<file path="src/rtl/clock_set_cu_if.sv">
// Button/mode inputs and increment-pulse outputs of the clock time-set control unit.
// The master drives the buttons and mode switch; the control unit is the slave.
interface clock_set_cu_if #(
    parameter int unsigned N_BTN = 3
) ();
    logic             sw_mode;
    logic [N_BTN-1:0] i_btn;
    logic [N_BTN-1:0] o_btn;
    logic             o_rpt;
    logic             o_busy;

    modport master (output sw_mode, i_btn, input o_btn, o_rpt, o_busy);
    modport slave  (input sw_mode, i_btn, output o_btn, o_rpt, o_busy);
endinterface

</file>
<file path="src/rtl/clock_set_cu.sv">
// Clock time-set control unit: turns debounced button levels into one-cycle increment
// pulses, with a press pulse followed by hold-delayed auto-repeat while the button is held.
module clock_set_cu #(
    parameter int unsigned N_BTN    = 3,
    parameter int unsigned HOLD_CYC = 50_000_000,
    parameter int unsigned RPT_CYC  = 10_000_000
) (
    input logic          clk,
    input logic          rst,
    clock_set_cu_if.slave bus
);
    localparam int unsigned MaxCyc = (HOLD_CYC > RPT_CYC) ? HOLD_CYC : RPT_CYC;
    localparam int unsigned CntW   = $clog2(MaxCyc);
    localparam int unsigned SelW   = (N_BTN > 1) ? $clog2(N_BTN) : 1;
    localparam logic [CntW-1:0] HoldLast = CntW'(HOLD_CYC - 1);
    localparam logic [CntW-1:0] RptLast  = CntW'(RPT_CYC - 1);

    typedef enum logic [1:0] {StIdle, StReady, StHold, StRepeat} state_e;

    state_e            state_q, state_d;
    logic [CntW-1:0]   cnt_q, cnt_d;
    logic [SelW-1:0]   sel_q, sel_d;
    logic [N_BTN-1:0]  btn_q, btn_d;
    logic              rpt_q, rpt_d;
    logic              busy_q, busy_d;
    logic              pulse;
    logic [SelW-1:0]   first_idx;

    // Lowest set bit wins on simultaneous presses.
    always_comb begin
        first_idx = '0;
        for (int i = N_BTN - 1; i >= 0; i--) begin
            if (bus.i_btn[i]) first_idx = SelW'(i);
        end
    end

    always_comb begin
        state_d = state_q;
        cnt_d   = cnt_q;
        sel_d   = sel_q;
        pulse   = 1'b0;
        if (!bus.sw_mode) begin
            state_d = StIdle;
            cnt_d   = '0;
        end else begin
            unique case (state_q)
                StIdle: begin
                    if (bus.i_btn == '0) state_d = StReady;
                end
                StReady: begin
                    if (bus.i_btn != '0) begin
                        sel_d   = first_idx;
                        pulse   = 1'b1;
                        cnt_d   = '0;
                        state_d = StHold;
                    end
                end
                StHold, StRepeat: begin
                    if (!bus.i_btn[sel_q]) begin
                        state_d = StIdle;
                        cnt_d   = '0;
                    end else if (cnt_q == ((state_q == StHold) ? HoldLast : RptLast)) begin
                        pulse   = 1'b1;
                        cnt_d   = '0;
                        state_d = StRepeat;
                    end else begin
                        cnt_d = cnt_q + CntW'(1);
                    end
                end
                default: begin
                    state_d = StIdle;
                    cnt_d   = '0;
                end
            endcase
        end
        btn_d  = pulse ? (N_BTN'(1) << sel_d) : '0;
        rpt_d  = (state_d == StRepeat);
        busy_d = (state_d == StHold) || (state_d == StRepeat);
    end

    always_ff @(posedge clk) begin
        if (!rst) begin
            state_q <= StIdle;
            cnt_q   <= '0;
            sel_q   <= '0;
            btn_q   <= '0;
            rpt_q   <= 1'b0;
            busy_q  <= 1'b0;
        end else begin
            state_q <= state_d;
            cnt_q   <= cnt_d;
            sel_q   <= sel_d;
            btn_q   <= btn_d;
            rpt_q   <= rpt_d;
            busy_q  <= busy_d;
        end
    end

    assign bus.o_btn  = btn_q;
    assign bus.o_rpt  = rpt_q;
    assign bus.o_busy = busy_q;
endmodule

</file>
<file path="src/flat_wrapper.sv">
// flat-port wrapper written by rule: the top's interface ports become plain ports
module clock_set_cu_flat 
#(
    parameter int unsigned N_BTN    = 3,
    parameter int unsigned HOLD_CYC = 50_000_000,
    parameter int unsigned RPT_CYC  = 10_000_000
)
  (clk, rst, bus_sw_mode, bus_i_btn, bus_o_btn, bus_o_rpt, bus_o_busy);
  clock_set_cu_if #(.N_BTN(N_BTN)) bus_i ();
  input logic clk;
  input logic rst;
  input wire logic [$bits(bus_i.sw_mode)-1:0] bus_sw_mode;
  input wire logic [$bits(bus_i.i_btn)-1:0] bus_i_btn;
  output wire logic [$bits(bus_i.o_btn)-1:0] bus_o_btn;
  output wire logic [$bits(bus_i.o_rpt)-1:0] bus_o_rpt;
  output wire logic [$bits(bus_i.o_busy)-1:0] bus_o_busy;
  assign bus_i.sw_mode = bus_sw_mode;
  assign bus_i.i_btn = bus_i_btn;
  assign bus_o_btn = bus_i.o_btn;
  assign bus_o_rpt = bus_i.o_rpt;
  assign bus_o_busy = bus_i.o_busy;
  clock_set_cu #(.N_BTN(N_BTN), .HOLD_CYC(HOLD_CYC), .RPT_CYC(RPT_CYC)) u_core (.clk(clk), .rst(rst), .bus(bus_i));
endmodule
</file>
<file path="config.mk">
export PLATFORM = ihp-sg13g2
export DESIGN_NAME = clock_set_cu_flat
export DESIGN_NICKNAME = d
export VERILOG_FILES = /design/src/rtl/clock_set_cu_if.sv /design/src/rtl/clock_set_cu.sv /design/src/flat_wrapper.sv
export SDC_FILE = /design/constraint.sdc
export NUM_CORES = 1
export LEC_CHECK = 0
export BUFFER_PORTS_ARGS = -buffer_cell sg13g2_buf_2
export CORE_ASPECT_RATIO = 0.9
export CORE_MARGIN = 17
export CORE_UTILIZATION = 25
export CTS_CLUSTER_DIAMETER = 50
export DETAILED_ROUTE_END_ITERATION = 10
export GPL_TIMING_DRIVEN = 0
export PLACE_DENSITY_LB_ADDON = 0.05
export SLEW_MARGIN = 10
export SYNTH_ARGS = -nofsm -noshare
export SYNTH_HDL_FRONTEND = slang
export SYNTH_SLANG_ARGS = --single-unit
</file>
<file path="constraint.sdc">
create_clock -name clk -period 1.6 [get_ports clk]
set_clock_uncertainty 0.1 [all_clocks]
set_input_delay 0.16 -clock clk [delete_from_list [all_inputs] [get_ports clk]]
set_output_delay 0.16 -clock clk [all_outputs]
set_load 0.05 [all_outputs]
</file>
# Word-level counts from Yosys, hierarchy flattened
# Index checks and enable logic that the tools add are counted.
totals:
  reg_bits: 35
  input_bits: 6
  word_cells: 49
  output_inout_bits: 5
classes:
  n_eq_ne: 7
  n_mux: 24
  shifts: 1
  reduce_logical: 9
  addsub: 1
  magnitude_cmp: 1
ops:
  columns: ["operator", "n"]
  rows:
  - ["two-way mux 26 bit", 4]
  - ["case mux 26 bit (2 select lines)", 1]
  - ["adder 26 x 1 -> 26 bit (second input constant)", 1]
  - ["equality test 26 bit", 1]
  - ["two-way mux 2 bit", 11]
  - ["equality test 2 bit (second input constant)", 4]
  - ["case mux 2 bit (3 select lines)", 1]
  - ["AND reduction 2 bit", 3]
  - ["two-way mux 1 bit", 5]
  - ["zero test 3 bit", 1]
  - ["< comparator 2 x 3 -> 1 bit (second input constant)", 1]
  - ["nonzero test 3 bit", 1]
  - ["left shift 1 x 2 -> 3 bit (first input constant)", 1]
  - ["binary-select mux 1 bit (select 2 bit)", 1]
  - ["equality test 2 x 1 -> 1 bit (second input constant)", 1]
  - ["zero test 2 bit", 1]
  - ["inequality test 2 x 1 -> 1 bit (second input constant)", 1]
  - ["case mux 1 bit (2 select lines)", 1]
  - ["nonzero test 2 bit", 1]
  - ["OR reduction 2 bit", 1]
  - ["logical OR 1 bit", 1]

# Depth between registers and ports, before layout
# Gate-level depths: netlist of run 1.
depth:
  ltp_word: 9
  mapped_depth: 8

# Least setup slack after synthesis of run 1
# Ideal clock, no wire load.
synth_path:
  kind: "flip-flop to flip-flop"
  startpoint: "reg, netlist name u_core.bus.o_busy"
  endpoint: "reg u_core.cnt_q[17]"
  path_buffers: 2
  path_stages_with_launch: 9
  t_arrival_ps: 1268
  slack_ps: 115
  synth_period_minus_slack_ps: 1485
  cell_sequence: "dfrbpq_1 > nor2b_1 > a22oi_1 > buf_2 > or2_1 > a21oi_1 > buf_1 > a21o_1 > a21o_1"
synth_lines:
  columns: ["item", "line", "text"]
  rows:
  - ["end signal: assignment", "clock_set_cu.sv:91", "cnt_q <= cnt_d;"]
  - ["end: declaration", "clock_set_cu.sv:21", "logic [CntW-1:0] cnt_q, cnt_d;"]

# Worst setup path after layout of run 1
layout_path:
  startpoint: "reg u_core.cnt_q[1]"
  endpoint: "reg u_core.cnt_q[12]"
layout_via:
  elab_chain_len: 4
layout_rtl:
  columns: ["item", "line", "text"]
  rows:
  - ["adder 26 x 1 -> 26 bit or equality test 26 bit (tied branches)", "clock_set_cu.sv:67, clock_set_cu.sv:62", null]
  - ["two-way mux 26 bit (*)", "clock_set_cu.sv:62", "end else if (cnt_q == ((state_q == StHold) ? HoldLast : RptLast)) begin"]
  - ["two-way mux 26 bit (*)", "clock_set_cu.sv:59", "if (!bus.i_btn[sel_q]) begin"]
  - ["case mux 26 bit (2 select lines) (*)", "clock_set_cu.sv:46", "unique case (state_q)"]
# Every way passes the cells marked *; elsewhere a longest branch is shown, timed or not.
# A chain may end at the register's enable or synchronous reset.

==> flow_summary.toml, run 1 <==
[pwr]
peakVddDrop_v = 0.00601
power.density_nw_per_um2 = 387
power.leakage_nw = 589

[sta]
max_freq_ghz = 0.653
fin_hold_ws_ns = 0.121
drv_fanout = 0
rsz0062_at_grt = "true"
setup_slack_ns = 0.0692
finalCriticalPeriod_ns = 1.53
setup_viol = 0
period_share = 0.957
worst_pin_slew_ns = 0.328
timing_hold_violations_final = 0
maxSlewHeadroom = 0.869
slew_viol_final = 0

[clock_network]
cts_root_buf = "buf_4"
clock_sinks = 34
cts_tree = "built"
cts-buffers-inserted = 9
ctsLongestPathBuffers = 2
clock_latency_ns = 0.24
path_clk_slew_ns = 0.04
htreeDepth = 3

[route]
drt-initial-drc-count = 70
firstDrtPassIters = 4
via_count = 1683
metal2_length_um = 3550
metal4_length_um = 10
antenna_left = 0
wirelength_um = 6640
metal3_length_um = 3080
viasPerCell = 5.59
wl_per_cell_um = 22.1
drc = 0

[global_route]
grt_usage = 0.0409
grt_pass1_wl_um = 10500
grt_pass1_vias = 1695
antenna_found_initial = 0
grt_start_max_net_pins = 9
grt-ovfl-total = 0

[place]
port_buffers = 10
place_worst_setup_slack_ns = -0.181
hpwl_um = 4870
place_area_um2 = 3850
gp_congestion = 0.436
dp.cells = 267

[floorplanning]
die_area_um2 = 23100
taps = 0
ios = 11
die_y_um = 146
fp-row-count = 29
coreArea_um2 = 13600
initial_core_util = 0.256
die_w_um = 158

[critical_path]
rrSetupSlack_ns = 0.07
critical_path_peak_fanout = 7
critPathCaptureType = "flip-flop"
cp-start-kind = "flip-flop"
crit_required_ns = 1.62
cpPeakStageDelay_ns = 0.20
crit_arrival_ns = 1.55
path_class = "flip-flop to flip-flop"
cp_slowest_cell = "dfrbpq_2"
crit_chain = "and4_1, and4_1, nand4_1, o21ai_1, buf_2, buf_8, o21ai_1, a21o_1"

[finish]
instances_no_fill = 301
diodes = 0
stdcell_area_um2 = 4240
nets = 303
syn_to_final_growth_pct = 21.7
drive_gt1_frac = 0.159

[outcome]
status = "complete, no violations"

[logic_synthesis]
synth_comb_area_leader = "simple AND/OR/NAND/NOR gates"
ys_seq_elements = 34
synth_compound_area_frac = 0.139
synthXorXnorAreaFrac = 0.0334
yosysSeqAreaShare = 0.479
synth-simple-area-share = 0.300
synth_cell_types = 32
muxShareOfSynthArea = 0.0156
syn_inst = 219
syn_area_um2 = 3480
syn_area_per_cell_um2 = 15.9
yosys_warnings = 1

[run]
maxCapViolCount = 0

[worst_hold_path]
min-delay-path-class = "primary input to flip-flop"
power by group:
group	total (mW)	internal (mW)	switching, mW
combinational	0.0415	0.0128	0.0286
clock	0.449	0.217	0.231
sequential	1.15	1.15	0.000753
total	1.64	1.38	0.261
Yosys cell counts:
cell type,count,area [µm²]
xnor2_1,1,14.5
or4_1,1,14.5
mux2_1,3,54.4
nor4_1,4,43.5
a21oi_1,12,109
and2_1,8,72.6
o21ai_1,18,163
nand4_1,7,76.2
nand2b_1,2,18.1
dfrbpq_1,34,1670
and3_1,1,12.7
nand3_1,17,154
nor2_2,2,21.8
and4_1,5,72.6
a22oi_1,3,32.5
tiehi,1,7.26
a221oi_1,1,14.5
buf_1,3,21.8
buf_2,3,27.2
nor4_2,1,21.8
inv_1,8,43.5
nand3b_1,1,12.7
nor2b_1,5,45.4
xor2_1,7,102
a21o_1,13,165
nor2_1,18,131
buf_4,1,14.5
or3_1,3,38.1
or2_1,3,27.2
nor3_2,3,49.0
nor3_1,9,81.6
nand2_1,21,152
path summary, 6_finish.rpt:
path	depth (start not counted)	start	endpoint
worst max-delay path	8	u_core.cnt_q[1]	u_core.cnt_q[12]
worst min-delay path	4	bus_sw_mode	u_core.bus.o_busy
worst max register to register	8	u_core.cnt_q[1]	u_core.cnt_q[12]
worst min register to register	1	u_core.cnt_q[19]	u_core.cnt_q[19]
area by class of cell:
| class | count | area [µm²] |
|---|---|---|
| fillers | 937 | 9340 |
| multi-input cells | 169 | 1730 |
| flip-flops and latches | 34 | 1680 |
| repair buffers | 34 | 310 |
| tie cells | 34 | 247 |
| clock buffers | 9 | 131 |
| plain buffers | 7 | 65.3 |
| inverters | 8 | 43.5 |
| clock inverters | 6 | 32.7 |
metal layers:
metal   track usage  vias up  part of all wire
Metal3       0.0709        6              0.46
Metal1            -      930                 -
Metal4            0        0            0.0015
Metal5            0        -                 0
Metal2       0.0949      747              0.53
flip-flops by register name, summed over array words and instances (netlist names):
| signal | cells |
|---|---|
| u_core.bus.o_busy | 1 |
| u_core.cnt_q | 26 |
| u_core.sel_q | 2 |
| u_core.bus.o_rpt | 1 |
| u_core.state_q | 1 |
| u_core.bus.o_btn | 3 |
what timing repair did:
item                                    in CTS  in global routing
gates cloned                                 0                  0
setup buffers                                7                 11
pin swaps                                    4                  8
hold buffers                                 1                  0
resized for setup                            8                 12
endpoints found under the hold margin        2                  0
endpoints found under the setup margin      14                 23
logic make-up after synthesis:
| kind of cell | count (synthesis) |
|---|---|
| AND/OR/NAND/NOR | 111 |
| AO/OA/AOI/OAI | 47 |
| flip-flops | 34 |
| buffers and inverters | 15 |
| XOR/XNOR | 8 |
| multiplexers | 3 |
| other | 1 |
per-stage QoR:
| step | util | setup TNS [ns] | total power [mW] |
|---|---|---|---|
| finish | 0.312 | 0 | 1.64 |
| global route | 0.312 | -0.555 | 1.70 |
| floorplan | - | 0 | 1.19 |
| CTS | 0.302 | 0 | 1.65 |
| detailed placement | 0.283 | -1.55 | 1.20 |
| global placement | 0.281 | -0.256 | 1.20 |
placed cells by master, fill, tap and decap left out:
cell type / synthesis / layout
nor2_2: 2 / 4
or4_1: 1 / 1
a21o_1: 13 / 13
and3_1: 1 / 1
a21oi_1: 12 / 10
a221oi_1: 1 / 1
mux2_1: 3 / 3
nand4_1: 7 / 7
or2_1: 3 / 3
o21ai_1: 18 / 18
nor4_1: 4 / 3
nand2b_1: 2 / 2
nand3b_1: 1 / 1
a21oi_2: 0 / 2
nor3_2: 3 / 3
nand3_1: 17 / 17
buf_1: 3 / 19
nor3_1: 9 / 9
buf_4: 1 / 12
tiehi: 1 / 34
dlygate4sd3_1: 0 / 1
nor4_2: 1 / 2
inv_1: 8 / 14
buf_8: 0 / 1
nand2_1: 21 / 21
and4_2: 0 / 1
dfrbpq_2: 0 / 6
nor2_1: 18 / 16
dfrbpq_1: 34 / 28
a22oi_1: 3 / 3
xnor2_1: 1 / 1
nor2b_1: 5 / 5
or3_1: 3 / 3
buf_2: 3 / 17
and2_1: 8 / 8
and4_1: 5 / 4
xor2_1: 7 / 7
critical path: cells and delay by family (launching register included):
kind,cells,cell delay (ns)
buffers and inverters,2,0.21
AND/OR/NAND/NOR,3,0.54
flip-flops,1,0.20
AO/OA/AOI/OAI,3,0.37
No activity file was read; power rests on OpenSTA's default activity.
==> inputs of run 2 (changes only) <==
CTS_BUF_LIST = sg13g2_buf_8   (was unset)
HOLD_SLACK_MARGIN = 0.15   (was unset)
==> run 2 against run 1 <==
Critical path depth increased by 1. Sequential share of layout area decreased by 1.0 points. Sequential power about the same. Design area increased by 2.9%. Routed wire length increased by 0.53%. Worst hold slack improved by 0.063 ns. Via count increased by 0.89%. Die area unchanged. Flip-flop and latch count unchanged. Register-to-register slack improved by 0.02 ns. Largest cell class unchanged. Highest routed layer unchanged.
==> flow_summary.toml, run 2 (same netlist as run 1, synthesis figures left out) <==
[outcome]
status = "complete, no violations"

[critical_path]
crit_cells = 9
cpPeakStageDelay_ns = 0.20
crit_top_cell = "a21o_1"
cp_num_buf_inv = 3
crit_chain = "nor4_2, nand4_1, buf_1, o21ai_1, a21oi_2, buf_8, buf_4, a21o_1, a21o_1"
reg2regPathDepth = 9
rr_endpoint = "u_core.cnt_q[17]"
cpLargestDelayFamily = "compound AO/OA/AOI/OAI gates"
critical_path_peak_fanout = 8
cp_slowest_cell = "dfrbpq_2"
crit_required_ns = 1.56
path_class = "flip-flop to flip-flop"
rrSetupSlack_ns = 0.09
cp-start-kind = "flip-flop"
crit_arrival_ns = 1.47
critPathCaptureType = "flip-flop"
r2r_start = "u_core.cnt_q[17]"

[pwr]
clock_power_share = 0.365
power.density_nw_per_um2 = 432
pwr-share-comb = 0.022
internal_power_mw = 1.59
seqPwrFrac = 0.613
p_sw_mw = 0.291
p_sw_frac = 0.155
power.leakage_nw = 587
total_power_mw = 1.88
peakVddDrop_v = 0.00394

[finish]
largest_register_ffs = 26
final_cell_mix = "34 x tiehi, 26 x dfrbpq_1, 22 x buf_1"
diodes = 0
nets = 306
fin_util = 0.321
syn_to_final_growth_pct = 25.3
drive_gt1_frac = 0.161
top_register = "u_core.cnt_q"
final_common_cell = "tiehi"

[global_route]
grt_pass1_wl_um = 10500
antenna_found_initial = 0
grt-ovfl-total = 0
grt_start_max_net_pins = 9
grt_pass1_vias = 1699
grt_usage = 0.0410

[worst_hold_path]
min_to = "u_core.bus.o_busy"
hold_depth = 4
min_from = "bus_sw_mode"
min-delay-path-class = "primary input to flip-flop"

[route]
antenna_left = 0
via_count = 1698
drt-initial-drc-count = 100
wirelength_um = 6670
metal2_length_um = 3540
drc = 0
metal4_length_um = 38
metal3_length_um = 3100
wl_per_cell_um = 22.0
viasPerCell = 5.59
firstDrtPassIters = 4

[sta]
setup_slack_ns = 0.0858
max_freq_ghz = 0.660
worst_pin_slew_ns = 0.319
setup_viol = 0
timing_hold_violations_final = 0
drv_fanout = 0
slew_viol_final = 0
maxSlewHeadroom = 0.873
finalCriticalPeriod_ns = 1.51
fin_setup_tns_ns = 0
period_share = 0.946
rsz0062_at_grt = "true"

[floorplanning]
initial_core_util = 0.256
die_y_um = 146
ios = 11
die_w_um = 158
coreArea_um2 = 13600
taps = 0
fp-row-count = 29
die_area_um2 = 23100

[run]
maxCapViolCount = 0

[place]
gp_congestion = 0.436
port_buffers = 10
place_worst_setup_slack_ns = -0.181
hpwl_um = 4870

[clock_network]
cts_root_buf = "buf_8"
ctsLongestPathBuffers = 2
cts_tree = "built"
htreeDepth = 3
clock_sinks = 34
cts-buffers-inserted = 9
path_clk_slew_ns = 0.03
clock_latency_ns = 0.17
[run 2: cell types whose count changed in the layout (fill, tap and decap cells not counted), moves of 2 or more]
cell | previous run | this run
buf_8 | 1 | 11
buf_2 | 17 | 15
buf_1 | 19 | 22
dfrbpq_1 | 28 | 26
buf_4 | 12 | 4
dfrbpq_2 | 6 | 8
[run 2: worst max path at each step]
| stage | startpoint | to | slack [ns] |
|---|---|---|---|
| global route | u_core.cnt_q[3] | u_core.cnt_q[12] | -0.03 |
| floorplan | u_core.bus.o_busy | u_core.cnt_q[17] | 0.12 |
| detailed placement | u_core.cnt_q[0] | u_core.cnt_q[12] | -0.18 |
| CTS | u_core.bus.o_busy | u_core.cnt_q[20] | 0.009 |
| global placement | u_core.cnt_q[0] | u_core.cnt_q[12] | -0.06 |
| finish | u_core.cnt_q[17] | u_core.cnt_q[17] | 0.09 |
[run 2: layer usage]
metal / GRT usage / share of wire
Metal5: 0 / 0
Metal4: 0 / 0.0057
Metal3: 0.0739 / 0.46
Metal2: 0.0914 / 0.53
[run 2: timing repair]
action,in CTS,in global routing
setup endpoints to repair,14,22
setup buffers,8,13
hold buffers,1,0
gates resized for setup,8,14
pin swaps,6,7
endpoints found under the hold margin,2,0
cloned,0,0
[run 2: area by class of cell]
cell class	count	area, µm²
buffer	7	79.8
clock buffer	9	212
inverter	8	43.5
multi-input combinational	169	1730
sequential	34	1680
fill	924	9220
timing repair buffer	37	337
clock inverter	6	32.7
tie	34	247
[run 2: per-stage QoR]
| step | instances | hold WS [ns] | area (µm²) |
|---|---|---|---|
| after floorplan | 252 | 0.147 | 3720 |
| after global placement | 262 | 0.210 | 3810 |
| after detailed placement | 267 | 0.205 | 3850 |
| after CTS | 291 | 0.173 | 4200 |
| after global routing | 304 | 0.199 | 4360 |
| final | 304 | 0.184 | 4360 |
[run 2: worst min-delay path: stages]
cell     delay [ns]
buf_2          0.06
nand2_1        0.06
buf_1          0.10
a21oi_1        0.04
[run 2: power by group through the flow]
stage	combinational [mW]	clock, mW	sequential [mW]
floorplan	0.0243	0	1.16
global placement	0.0387	0	1.16
detailed placement	0.0390	0	1.16
CTS	0.0407	0.709	1.15
global route	0.0478	0.748	1.15
finish	0.0414	0.686	1.15
